[config.mk]
export PLATFORM = asap7
export DESIGN_NAME = vram_port_arbiter
export DESIGN_NICKNAME = d
export VERILOG_FILES = /design/src/rtl/vram_port_arbiter.sv
export SDC_FILE = /design/constraint.sdc
export NUM_CORES = 1
export LEC_CHECK = 0
export BUFFER_PORTS_ARGS = -buffer_cell BUFx2_ASAP7_75t_R
export CORE_ASPECT_RATIO = 1.4
export CORE_MARGIN = 1
export CORE_UTILIZATION = 35
export CORNER = TC
export CTS_CLUSTER_DIAMETER = 30
export DETAILED_ROUTE_END_ITERATION = 10
export PLACE_DENSITY_LB_ADDON = 0.3
export SLEW_MARGIN = 20
export SYNTH_ARGS = -nofsm -noshare
export SYNTH_HDL_FRONTEND = slang
export SYNTH_SLANG_ARGS = --single-unit
export TNS_END_PERCENT = 5
[constraint.sdc]
# times in ps, capacitances in fF
create_clock -name clk_pixel -period 420 [get_ports clk_pixel]
set_clock_uncertainty 20 [all_clocks]
set_input_delay 42 -clock clk_pixel [delete_from_list [all_inputs] [get_ports clk_pixel]]
set_output_delay 42 -clock clk_pixel [all_outputs]
set_load 5 [all_outputs]
[src/rtl/vram_port_arbiter.sv]
// Single-port VRAM arbiter: display fetches win over CPU accesses, except when a CPU
// request has lost CPU_MAX_WAIT cycles in a row, in which case it takes one forced slot.
module vram_port_arbiter #(
    parameter int ADDR_W       = 13,
    parameter int DATA_W       = 8,
    parameter int CPU_MAX_WAIT = 4
) (
    input  logic              clk_pixel,
    input  logic              reset,
    input  logic              disp_req,
    input  logic [ADDR_W-1:0] disp_addr,
    output logic [DATA_W-1:0] disp_data,
    output logic              disp_valid,
    output logic              disp_overrun,
    input  logic              cpu_req,
    input  logic              cpu_we,
    input  logic [ADDR_W-1:0] cpu_addr,
    input  logic [DATA_W-1:0] cpu_wdata,
    output logic [DATA_W-1:0] cpu_rdata,
    output logic              cpu_ack,
    output logic [ADDR_W-1:0] ram_addr,
    output logic              ram_we,
    output logic [DATA_W-1:0] ram_wdata,
    input  logic [DATA_W-1:0] ram_rdata
);

    localparam int WAIT_W = $clog2(CPU_MAX_WAIT + 1);
    localparam logic [WAIT_W-1:0] WAIT_MAX = WAIT_W'(CPU_MAX_WAIT);

    // Tag carried with every read so the returning byte reaches the right requester.
    typedef enum logic [1:0] {
        OWN_NONE = 2'd0,
        OWN_DISP = 2'd1,
        OWN_CPU  = 2'd2
    } owner_t;

    logic              disp_pend;
    logic [ADDR_W-1:0] pend_addr;
    logic              cpu_busy;
    logic [WAIT_W-1:0] wait_cnt;
    owner_t            owner_s1;
    owner_t            owner_s2;
    logic              wr_s1;

    logic              cpu_elig;
    logic              disp_any;
    logic [ADDR_W-1:0] disp_sel_addr;
    logic              cpu_force;
    logic              grant_cpu;
    logic              grant_disp;
    logic              cpu_done;

    always_comb begin
        cpu_elig      = cpu_req && !cpu_busy;
        disp_any      = disp_pend || disp_req;
        disp_sel_addr = disp_req ? disp_addr : pend_addr;
        cpu_force     = cpu_elig && (wait_cnt == WAIT_MAX);
        grant_cpu     = cpu_force || (cpu_elig && !disp_any);
        grant_disp    = disp_any && !cpu_force;
        cpu_done      = wr_s1 || (owner_s2 == OWN_CPU);
    end

    // RAM command register: idle cycles hold the address and deassert write enable.
    always_ff @(posedge clk_pixel or posedge reset) begin
        if (reset) begin
            ram_addr  <= '0;
            ram_we    <= 1'b0;
            ram_wdata <= '0;
        end else begin
            ram_we <= 1'b0;
            if (grant_disp) begin
                ram_addr <= disp_sel_addr;
            end else if (grant_cpu) begin
                ram_addr <= cpu_addr;
                ram_we   <= cpu_we;
                if (cpu_we) begin
                    ram_wdata <= cpu_wdata;
                end
            end
        end
    end

    // A newer request while one is still waiting replaces it and flags the overrun.
    always_ff @(posedge clk_pixel or posedge reset) begin
        if (reset) begin
            disp_pend    <= 1'b0;
            pend_addr    <= '0;
            disp_overrun <= 1'b0;
        end else begin
            if (grant_disp) begin
                disp_pend <= 1'b0;
            end else if (disp_req) begin
                disp_pend <= 1'b1;
                pend_addr <= disp_addr;
            end
            if (disp_req && disp_pend) begin
                disp_overrun <= 1'b1;
            end
        end
    end

    always_ff @(posedge clk_pixel or posedge reset) begin
        if (reset) begin
            wait_cnt <= '0;
            cpu_busy <= 1'b0;
        end else begin
            if (!cpu_elig || grant_cpu) begin
                wait_cnt <= '0;
            end else if (wait_cnt != WAIT_MAX) begin
                wait_cnt <= wait_cnt + WAIT_W'(1);
            end
            if (grant_cpu) begin
                cpu_busy <= 1'b1;
            end else if (cpu_done) begin
                cpu_busy <= 1'b0;
            end
        end
    end

    // Reads return two edges after the grant; writes are acknowledged one edge after.
    always_ff @(posedge clk_pixel or posedge reset) begin
        if (reset) begin
            owner_s1   <= OWN_NONE;
            owner_s2   <= OWN_NONE;
            wr_s1      <= 1'b0;
            disp_valid <= 1'b0;
            disp_data  <= '0;
            cpu_ack    <= 1'b0;
            cpu_rdata  <= '0;
        end else begin
            if (grant_disp) begin
                owner_s1 <= OWN_DISP;
            end else if (grant_cpu && !cpu_we) begin
                owner_s1 <= OWN_CPU;
            end else begin
                owner_s1 <= OWN_NONE;
            end
            wr_s1      <= grant_cpu && cpu_we;
            owner_s2   <= owner_s1;
            disp_valid <= (owner_s2 == OWN_DISP);
            if (owner_s2 == OWN_DISP) begin
                disp_data <= ram_rdata;
            end
            cpu_ack <= cpu_done;
            if (owner_s2 == OWN_CPU) begin
                cpu_rdata <= ram_rdata;
            end
        end
    end

endmodule

# After elaboration in Yosys (flattened, before gate mapping)
# Cells that the tools add are included.
# Widths: inputs -> output; s select.
# totals
ff_bits	64
latchBits	0
mem_bits_rw	0
mem_bits_ro	0
output_inout_bits	41
elab_cells	55
n_memories	0
# op_classes
addsub	1
mul	0
div_mod_pow	0
n_lt_le_gt_ge	0
n_eq_ne	4
shift	0
n_mux	13
n_bitwise	1
n_reduce_logical	21
# ops
op	n
$mux 13	3
$reduce_bool 2->1	4
$logic_and 1x1->1	7
$mux 1	6
$mux 3	2
$logic_not 1->1	5
$logic_or 1x1->1	4
$mux 2	2
$add 3x1->3 const B	1
$eq 3x3->1 const B	1
$ne 3x3->1 const B	1
$reduce_and 3->1	1
$eq 2x1->1 const B	1
$eq 2x2->1 const B	1
$not 1->1	1

# Depth between registers and ports, before layout
# Gate-level depths: netlist of the first run.
# logic_depth
word_depth	7
depth_mapped	6

# Worst setup path before layout of the first run
# No wires, ideal clock.
# synth_path
path_type	reg-to-reg
start	register wait_cnt[0]
end	register ram_addr[12]
arrival_ps	218.7
required_ps	378.9
path_slack_ps	160.3
path_stages_with_launch	6
period_less_slack_ps	259.7
path_cell_list	DFFASRHQNx1 > AND4x1 > AO22x2 > NAND2x2 > BUFx6f > OA222x2
# synth_via
elab_chain_len	5
word_cells_on_any_way	7
# synth_rtl
element	line_no	source
start, declared	40	logic [WAIT_W-1:0] wait_cnt;
start signal, assigned	110	wait_cnt <= wait_cnt + WAIT_W'(1);
$eq 3x3->1 (*)	57	cpu_force = cpu_elig && (wait_cnt == WAIT_MAX);
$logic_and 1x1->1 (*)	57	
$logic_not 1->1	59	grant_disp = disp_any && !cpu_force;
$logic_and 1x1->1	59	
$mux 13 / $reduce_bool 2->1 (equally long branches)	--	
end signal, assigned	72	ram_addr <= disp_sel_addr;
end signal, assigned	74	ram_addr <= cpu_addr;
end, declared	21	output logic [ADDR_W-1:0] ram_addr,
# Mark *: on every way between the ends. The rest lies on a longest branch, timed or not.
# A chain may end at the register's enable or synchronous reset.

# Worst setup path after layout of the first run
# Ends and elaborated chain as after synthesis.

==> metrics.txt, run 1 <==
worst min-delay path category in2async; gr usage total 6.66%; ANT cells 0; crit path DAT 340 ps; Async SR Flop Fraction 100%; ys flop type DFFASRHQNx1; Max Freq 3160 MHz; setup TNS 0 ps; run status finished with violations; Die ar. 169 µm²; CTS tree done; Placeable Area 117 µm²; slowest cell on the critical path DFFASRHQNx1; critical path endpoint category register; top post-synthesis cells by area DFFASRHQNx1, AO21x1, INVx1; WP buf/inv 0; post-route ant nets 0; post-synth cell types 23; Final Hold Slack -0.628 ps; initial DRC count 94; Max transition margin 56.6%; clock latency on the worst-skew pair 61 ps; crit start category register; Post-Synthesis Cells 272; crit-path cells AND4x1 > AO22x2 > NAND2x2 > OA222x2; critical path's top delay family compound AO/OA/AOI/OAI gates; Avg Inst Size Synth 0.155 µm²; fin crit share 75.3%; Synth top area share 56.8%; number of buffers created by CTS 9; Max-cap violations 0; Crit path largest cell delay 79 ps; GRT overflow 0; leak pwr 42.4 nW; Power Density 5960 mW/mm²; Chip Height 15.0 µm; number of nets in the layout 529; Via density 5.43; routed wire length 872 µm; cts repair resizes 0; Root Driver BUFx4; Initial Utilization 35.9%; HPWL Detailed 642 µm; warnings from Yosys 1; largest area contributor in the netlist DFFASRHQNx1; share of cells above drive strength 1 42.7%; Worst Tran Pin Value 139 ps; Slew Limit Fails 0; clk buf depth 2; clock slew at reported path FFs 20 ps; Max Fanout on Critical Path 24; peak supply drop 1.59 mV; unrepaired setup endpoints after global routing false; port bufs 87; cell area after synthesis 42.1 µm²; Core Rows 47; crit path kind reg2reg; setup bufs post-CTS 0; Via Count 3,156; min Tclk post-route 316 ps; Yosys reg bits 63; Util after Layout 50.4%; sequential area share after synthesis 56.8%; detailed-route DRC error count 0; Critical Path RT 444 ps; clock sink count 63; endpoints failing setup 0; H-tree depth 3; global-route wire length before repair 1.42 mm; wire length per cell 1.50 µm; Die X 11.3 µm; vias in the first global route 3,098; violations in the final reports negative hold slack; num ports 88; Placer Congestion 0.510; largest net degree at the start of global routing 36; final hold vios 2; Area Overhead vs Synth 40.5%; first-pass detailed-route iteration total 3; CTS Hold Bufs 54
## final timing paths
path                         startpoint            to  slack (ps)  depth (start not counted)
hold / removal                    reset   ram_addr[6]        -0.6                          3
hold reg to reg             owner_s1[1]   owner_s2[1]          25                          1
min in group clk_pixel     cpu_wdata[6]  ram_wdata[6]           3                          4
max in group asynchronous         reset  ram_wdata[2]         268                          4
setup reg to reg            wait_cnt[0]  ram_addr[12]         104                          4
setup / recovery            wait_cnt[0]  ram_addr[12]         104                          4
## registers in the layout, summed over array words and instances, names as in the netlist
| signal | count |
|---|---|
| disp_pend | 1 |
| cpu_ack | 1 |
| ram_we | 1 |
| wait_cnt | 3 |
| ram_wdata | 8 |
| ram_addr | 13 |
| owner_s2 | 2 |
| owner_s1 | 2 |
| disp_valid | 1 |
| disp_overrun | 1 |
| cpu_busy | 1 |
| disp_data | 8 |
| cpu_rdata | 8 |
| pend_addr | 13 |
## worst register-to-register path, stage delays in order (launching register included)
cell         delay [ps]
DFFASRHQNx1          79
AND4x1               30
AO22x2               61
NAND2x2              58
OA222x2              51
## cells in the mapped netlist, types with 2 or more instances
cell and count:
AND3x1 5, AND4x1 9, AO21x1 35, AOI21x1 8, BUFx2 8, BUFx3 2, BUFx6f 5, DFFASRHQNx1 63
INVx1 57, NAND2x1 2, NOR2x1 27, OA21x2 17, OA222x2 13, OAI21x1 3, OR2x2 2, OR3x1 8
XOR2x2 2
## kinds of logic after synthesis
kind of cell / count (synthesis) / share of synthesized area, %
AOI/OAI and AO/OA: 77 / 20.2
buffers and inverters: 73 / 9.60
xor gates and xnor gates: 2 / 0.762
other: 1 / 0.104
and+or+nand+nor: 56 / 12.6
DFF: 63 / 56.8
## metrics by stage
step           total power (W)  instance area, µm²  setup WS, ps  cells  hold WS [ps]
2_1_floorplan         0.000188                44.8           160    334          26.6
6_report              0.000352                59.1           104    581        -0.628
3_3_place_gp          0.000204                52.7           108    503          27.1
4_1_cts               0.000353                58.5           104    573        0.0853
5_1_grt               0.000364                59.1          90.1    581        0.0154
3_5_place_dp          0.000205                52.7           105    503          27.5
## where the power goes
| part | leakage (nW) | switching, W | total, W | internal (W) |
|---|---|---|---|---|
| clock | 2.45 | 0.0000607 | 0.000142 | 0.0000815 |
| sequential | 11.5 | 0.00000244 | 0.000146 | 0.000143 |
| combinational | 28.4 | 0.0000361 | 0.0000644 | 0.0000283 |
## layout by cell type, fill, tap and decap left out, types with 3 or more instances in the layout
cell           n
BUFx2        151
DFFASRHQNx1   63
TIEHIx1       63
INVx1         56
AO21x1        35
NOR2x1        27
OA21x2        17
OA222x2       13
AND4x1         9
BUFx4          9
OR3x1          8
AOI21x1        8
AND3x1         5
OAI21x1        3
BUFx10         3
BUFx3          3
## final cells by class
class	instances	area [µm²]
clock buffer	15	1.85
clock inverter	1	0.0729
fill	660	58.1
inverter	58	2.57
multi-input combinational	135	14.1
sequential	63	23.9
tap	94	2.74
tie	63	2.76
timing repair buffer	152	11.1
## per-layer routing
layer  GRT usage, %  wire length [µm]
M7                0                 0
M6                0                 0
M5             4.10                55
M4             2.23                77
M3             13.4               444
M2             13.0               294
No activity file was read; power rests on OpenSTA's default activity.
==> run 2, diff against run 1 <==
==> constraint.sdc (replaced) <==
# times in ps, capacitances in fF
create_clock -name clk_pixel -period 300 [get_ports clk_pixel]
set_clock_uncertainty 20 [all_clocks]
set_input_delay 30 -clock clk_pixel [delete_from_list [all_inputs] [get_ports clk_pixel]]
set_output_delay 30 -clock clk_pixel [all_outputs]
set_load 5 [all_outputs]
==> run 2 against run 1 <==
Net effect:
- the run still ends with negative hold slack unresolved
- clock power up 42%
- global-route usage increased by 0.13 points
- critical endpoint is now ram_addr[6]
- first-iteration DRC count decreased by 34%
- design area is 5.0% higher
- critical path depth stayed put
- cell count rose by 6.4%
- combinational power is 54% higher
- sequential share of layout area down 1.9 points
==> metrics.txt, run 2 (same netlist as run 1, synthesis figures left out) <==
number of nets in the layout 566; crit path DAT 304 ps; Die X 11.3 µm; critical path endpoint category register; ANT cells 0; Reg2Reg Setup Slack 20 ps; port bufs 87; clock sink count 63; post-route ant nets 0; vias in the first global route 3,328; Via Count 3,331; Worst R2R Start cpu_busy; cts repair resizes 0; first-pass detailed-route iteration total 3; leading registers by flop count pend_addr x13, ram_addr x13; r2r endpoint ram_addr[6]; Placeable Area 117 µm²; Pint 0.000361 W; Gate power share 19.7%; Seq pwr share 40.4%; fin area 62.1 µm²; worst reg2reg path depth 4; largest net degree at the start of global routing 64; global-route wire length before repair 1.45 mm; final hold vios 3; crit path kind reg2reg; unrepaired setup endpoints after global routing false; Sw Ratio 28.3%; share of cells above drive strength 1 46.8%; Worst Tran Pin Value 114 ps; violations in the final reports negative hold slack; CTS tree done; Max-cap violations 0; Via density 5.39; Switch Pwr 0.000142 W; peak supply drop 2.54 mV; initial DRC count 62; detailed-route DRC error count 0; Placed Area 53.3 µm²; min Tclk post-route 280 ps; routed wire length 895 µm; clock power share 39.9%; leak pwr 45.7 nW; number of buffers created by CTS 9; commonest non-fill, non-tap cell in the layout BUFx2; GRT overflow 0; Power Density 8100 mW/mm²; Die ar. 169 µm²; Initial Utilization 35.9%; num ports 88; H-tree depth 3; most frequent cells in the layout BUFx2, DFFASRHQNx1, TIEHIx1; CTS Hold Bufs 83; run status finished with violations; setup bufs post-CTS 0; endpoints failing setup 0; setup TNS 0 ps; gr usage total 6.79%; Placer Congestion 0.501; Critical Path RT 323 ps; Chip Height 15.0 µm; Final Hold Slack -1.08 ps; fin crit share 93.4%; worst min-delay path category in2async; Max Fanout on Critical Path 15; clock slew at reported path FFs 21 ps; Area Overhead vs Synth 47.5%; clock latency on the worst-skew pair 62 ps; Core Rows 47; crit start category register; Max Freq 3570 MHz; Slew Limit Fails 0; wire length per cell 1.45 µm; clk buf depth 2; Root Driver BUFx4; HPWL Detailed 632 µm; Max transition margin 64.3%
## run 2: cell count changes in the layout (fill, tap and decap cells not counted)
cell    previous run  this run
BUFx2            151       183
BUFx3              3         6
BUFx10             3         4
BUFx6f             0         1
## run 2: final cells by class
type / instances / area [µm²]
repair buffers: 189 / 14.1
clock buffers: 15 / 1.85
multi-input cells: 135 / 14.1
tie cells: 63 / 2.76
fillers: 645 / 55.1
clock inverters: 1 / 0.0729
well taps: 94 / 2.74
flip-flops and latches: 63 / 23.9
inverters: 58 / 2.57
## run 2: worst max path at each step
| stage | start | endpoint | cells past startpoint |
|---|---|---|---|
| floorplan | wait_cnt[0] | ram_addr[12] | 5 |
| global placement | cpu_busy | ram_addr[12] | 4 |
| detailed placement | cpu_busy | ram_addr[12] | 4 |
| CTS | cpu_busy | ram_addr[6] | 4 |
| global route | cpu_busy | ram_addr[6] | 4 |
| finish | cpu_busy | ram_addr[6] | 4 |
## run 2: power by group through the flow
| stage | clock network [W] | logic, W | registers, W |
|---|---|---|---|
| 2_1_floorplan | 0 | 0.0000540 | 0.000209 |
| 3_3_place_gp | 0 | 0.0000787 | 0.000208 |
| 3_5_place_dp | 0 | 0.0000790 | 0.000208 |
| 4_1_cts | 0.000204 | 0.0000971 | 0.000203 |
| 5_1_grt | 0.000213 | 0.000104 | 0.000203 |
| 6_report | 0.000201 | 0.0000992 | 0.000203 |
## run 2: metrics by stage
stage               cells  setup slack (ps)  utilization, %  power, W
floorplan             334              40.3               -  0.000263
global placement      508              24.8            45.5  0.000287
detailed placement    508              20.9            45.5  0.000287
CTS                   607              19.7            52.3  0.000504
global route          618              11.7            53.0  0.000520
finish                618              19.7            53.0  0.000503
## run 2: layer usage
| layer | track usage, % | vias up | wire length (µm) | part of all wire (%) |
|---|---|---|---|---|
| M1 | - | 1324 | - | - |
| M2 | 12.8 | 1771 | 305 | 34 |
| M3 | 13.7 | 176 | 452 | 51 |
| M4 | 2.55 | 60 | 74 | 8.3 |
| M5 | 4.34 | 0 | 62 | 6.9 |
| M6 | 0 | 0 | 0 | 0 |
| M7 | 0 | - | 0 | 0 |
## run 2: critical path, cell delays in order, from the launching register on
cell	delay [ps]
DFFASRHQNx1	69
AND4x1	30
AO22x2	50
NAND2x2	45
OA222x2	45
==> run 3, diff against run 2 <==
--- a/config.mk
+++ b/config.mk
@@ -5,13 +5,13 @@
 export SDC_FILE = /design/constraint.sdc
 export NUM_CORES = 1
 export LEC_CHECK = 0
-export BUFFER_PORTS_ARGS = -buffer_cell BUFx2_ASAP7_75t_R
 export CORE_ASPECT_RATIO = 1.4
 export CORE_MARGIN = 1
 export CORE_UTILIZATION = 35
 export CORNER = TC
 export CTS_CLUSTER_DIAMETER = 30
 export DETAILED_ROUTE_END_ITERATION = 10
+export DONT_BUFFER_PORTS = 1
 export PLACE_DENSITY_LB_ADDON = 0.3
 export SLEW_MARGIN = 20
 export SYNTH_ARGS = -nofsm -noshare
==> run 3 against run 2 <==
Net effect:
- the flow now finishes without violations
- maximum frequency is 0.64% lower
- critical path depth is 2 higher
- routed wire length is 6.1% higher
- power is 1.3% lower
- combinational power is 12% lower
- global-route usage is 0.12 points higher
- sequential power hardly changed
- die area stayed put
- highest routed layer unchanged
==> metrics.txt, run 3 (same netlist as run 1, synthesis figures left out) <==
clock slew at reported path FFs 21 ps; Die ar. 169 µm²; Area Overhead vs Synth 40.5%; critical path's top delay family simple AND/OR/NAND/NOR gates; Max Freq 3540 MHz; gr usage total 6.90%; CTS Hold Bufs 101; Crit path largest cell delay 67 ps; crit start category register; crit-path cells AND4x1 > AND3x1 > BUFx3 > NOR2x1 > AO21x1 > BUFx2; Gate power share 17.6%; clock latency on the worst-skew pair 62 ps; commonest non-fill, non-tap cell in the layout BUFx2; clock sink count 63; r2r endpoint pend_addr[0]; CTS tree done; most frequent cells in the layout BUFx2, DFFASRHQNx1, TIEHIx1; fin crit share 94.0%; first-pass detailed-route iteration total 4; HPWL Detailed 627 µm; num ports 88; M4 routed WL 90 µm; critical path endpoint category register; share of cells above drive strength 1 42.4%; ANT cells 0; setup bufs post-CTS 0; clk buf depth 2; Switch Pwr 0.000140 W; post-route ant nets 0; Via density 5.75; routed wire length 950 µm; Inst Count DP 421; Critical Path RT 337 ps; Initial Utilization 35.9%; Seq pwr share 40.9%; Max-cap violations 0; port bufs 0; worst reg2reg path depth 6; Slew Limit Fails 0; Placeable Area 117 µm²; crit path DAT 319 ps; Chip Height 15.0 µm; run status finished clean; largest net degree at the start of global routing 35; slowest cell on the critical path DFFASRHQNx1; detailed-route DRC error count 0; wire length per cell 1.64 µm; Die X 11.3 µm; min Tclk post-route 282 ps; critical path startpoint cpu_busy; Worst R2R Start cpu_busy; clock power share 41.5%; number of buffers created by CTS 9; Max transition margin 58.3%; Placed Area 46.8 µm²; unrepaired setup endpoints after global routing false; leak pwr 43.6 nW; Via Count 3,324; peak supply drop 2.57 mV; M3 WL post-DR 478 µm; endpoints failing setup 0; final hold vios 0; Sw Ratio 28.3%; WP buf/inv 2; vias in the first global route 3,099; Reg2Reg Setup Slack 18 ps; Core Rows 47; number of nets in the layout 527; M2 wire length 320 µm; Placer Congestion 0.514; Pint 0.000356 W; leading registers by flop count pend_addr x13, ram_addr x13; initial DRC count 103; cts repair resizes 0; Post-Layout Cell Count 578; H-tree depth 3; worst min-delay path category in2async; Worst Tran Pin Value 133 ps; total power 0.000496 W; fin area 59.1 µm²; setup TNS 0 ps; Power Density 8390 mW/mm²; crit path kind reg2reg; global-route wire length before repair 1.47 mm; GRT overflow 0; Root Driver BUFx4; Max Fanout on Critical Path 26
-- run 3: changes by cell type in the layout (fill, tap and decap cells not counted) --
cell | previous run | this run
BUFx8 | 1 | 2
BUFx3 | 6 | 7
BUFx10 | 4 | 3
BUFx2 | 183 | 142
-- run 3: worst min-delay path: stages --
cell    delay, ps
BUFx2          15
BUFx2          17
BUFx2          18
INVx2           8
BUFx6f         28
-- run 3: layer usage --
layer | global-route usage [%] | vias to the layer above | part of all wire [%]
M1 | - | 1245 | -
M7 | 0 | - | 0
M5 | 3.69 | 0 | 6.4
M3 | 14.1 | 214 | 50
M6 | 0 | 0 | 0
M4 | 2.65 | 61 | 9.5
M2 | 13.4 | 1804 | 34
-- run 3: layout make-up --
class                   count  area, µm²
clock buffers              14       1.88
repair buffers            150       11.1
clock inverters             1     0.0729
fillers                   592       58.1
inverters                  58       2.57
flip-flops and latches     63       23.9
tie cells                  63       2.76
multi-input cells         135       14.1
well taps                  94       2.74
-- run 3: power by group through the flow --
stage          Sequential, W  Clock, W  Combinational (W)
2_1_floorplan       0.000209         0          0.0000540
3_3_place_gp        0.000208         0          0.0000552
3_5_place_dp        0.000209         0          0.0000555
4_1_cts             0.000203  0.000210          0.0000781
5_1_grt             0.000203  0.000217          0.0000917
6_report            0.000203  0.000206          0.0000875
-- run 3: per-stage QoR --
| step | worst slack [ps] | hold slack, ps | util [%] |
|---|---|---|---|
| detailed placement | 39.5 | 8.79 | 40.0 |
| CTS | 23.7 | -17.0 | 47.9 |
| global route | 11.3 | 0.149 | 50.5 |
| finish | 17.9 | 2.12 | 50.5 |
| floorplan | 40.3 | 17.9 | - |
| global placement | 44.3 | 8.80 | 40.0 |
-- run 3: how the worst max path moves through the flow --
stage	slack, ps	end	depth (start not counted)
after floorplan	40	ram_addr[12]	5
after global placement	44	ram_we	5
after detailed placement	40	ram_wdata[0]	5
after CTS	24	pend_addr[5]	6
after global routing	11	pend_addr[0]	6
final	18	pend_addr[0]	6
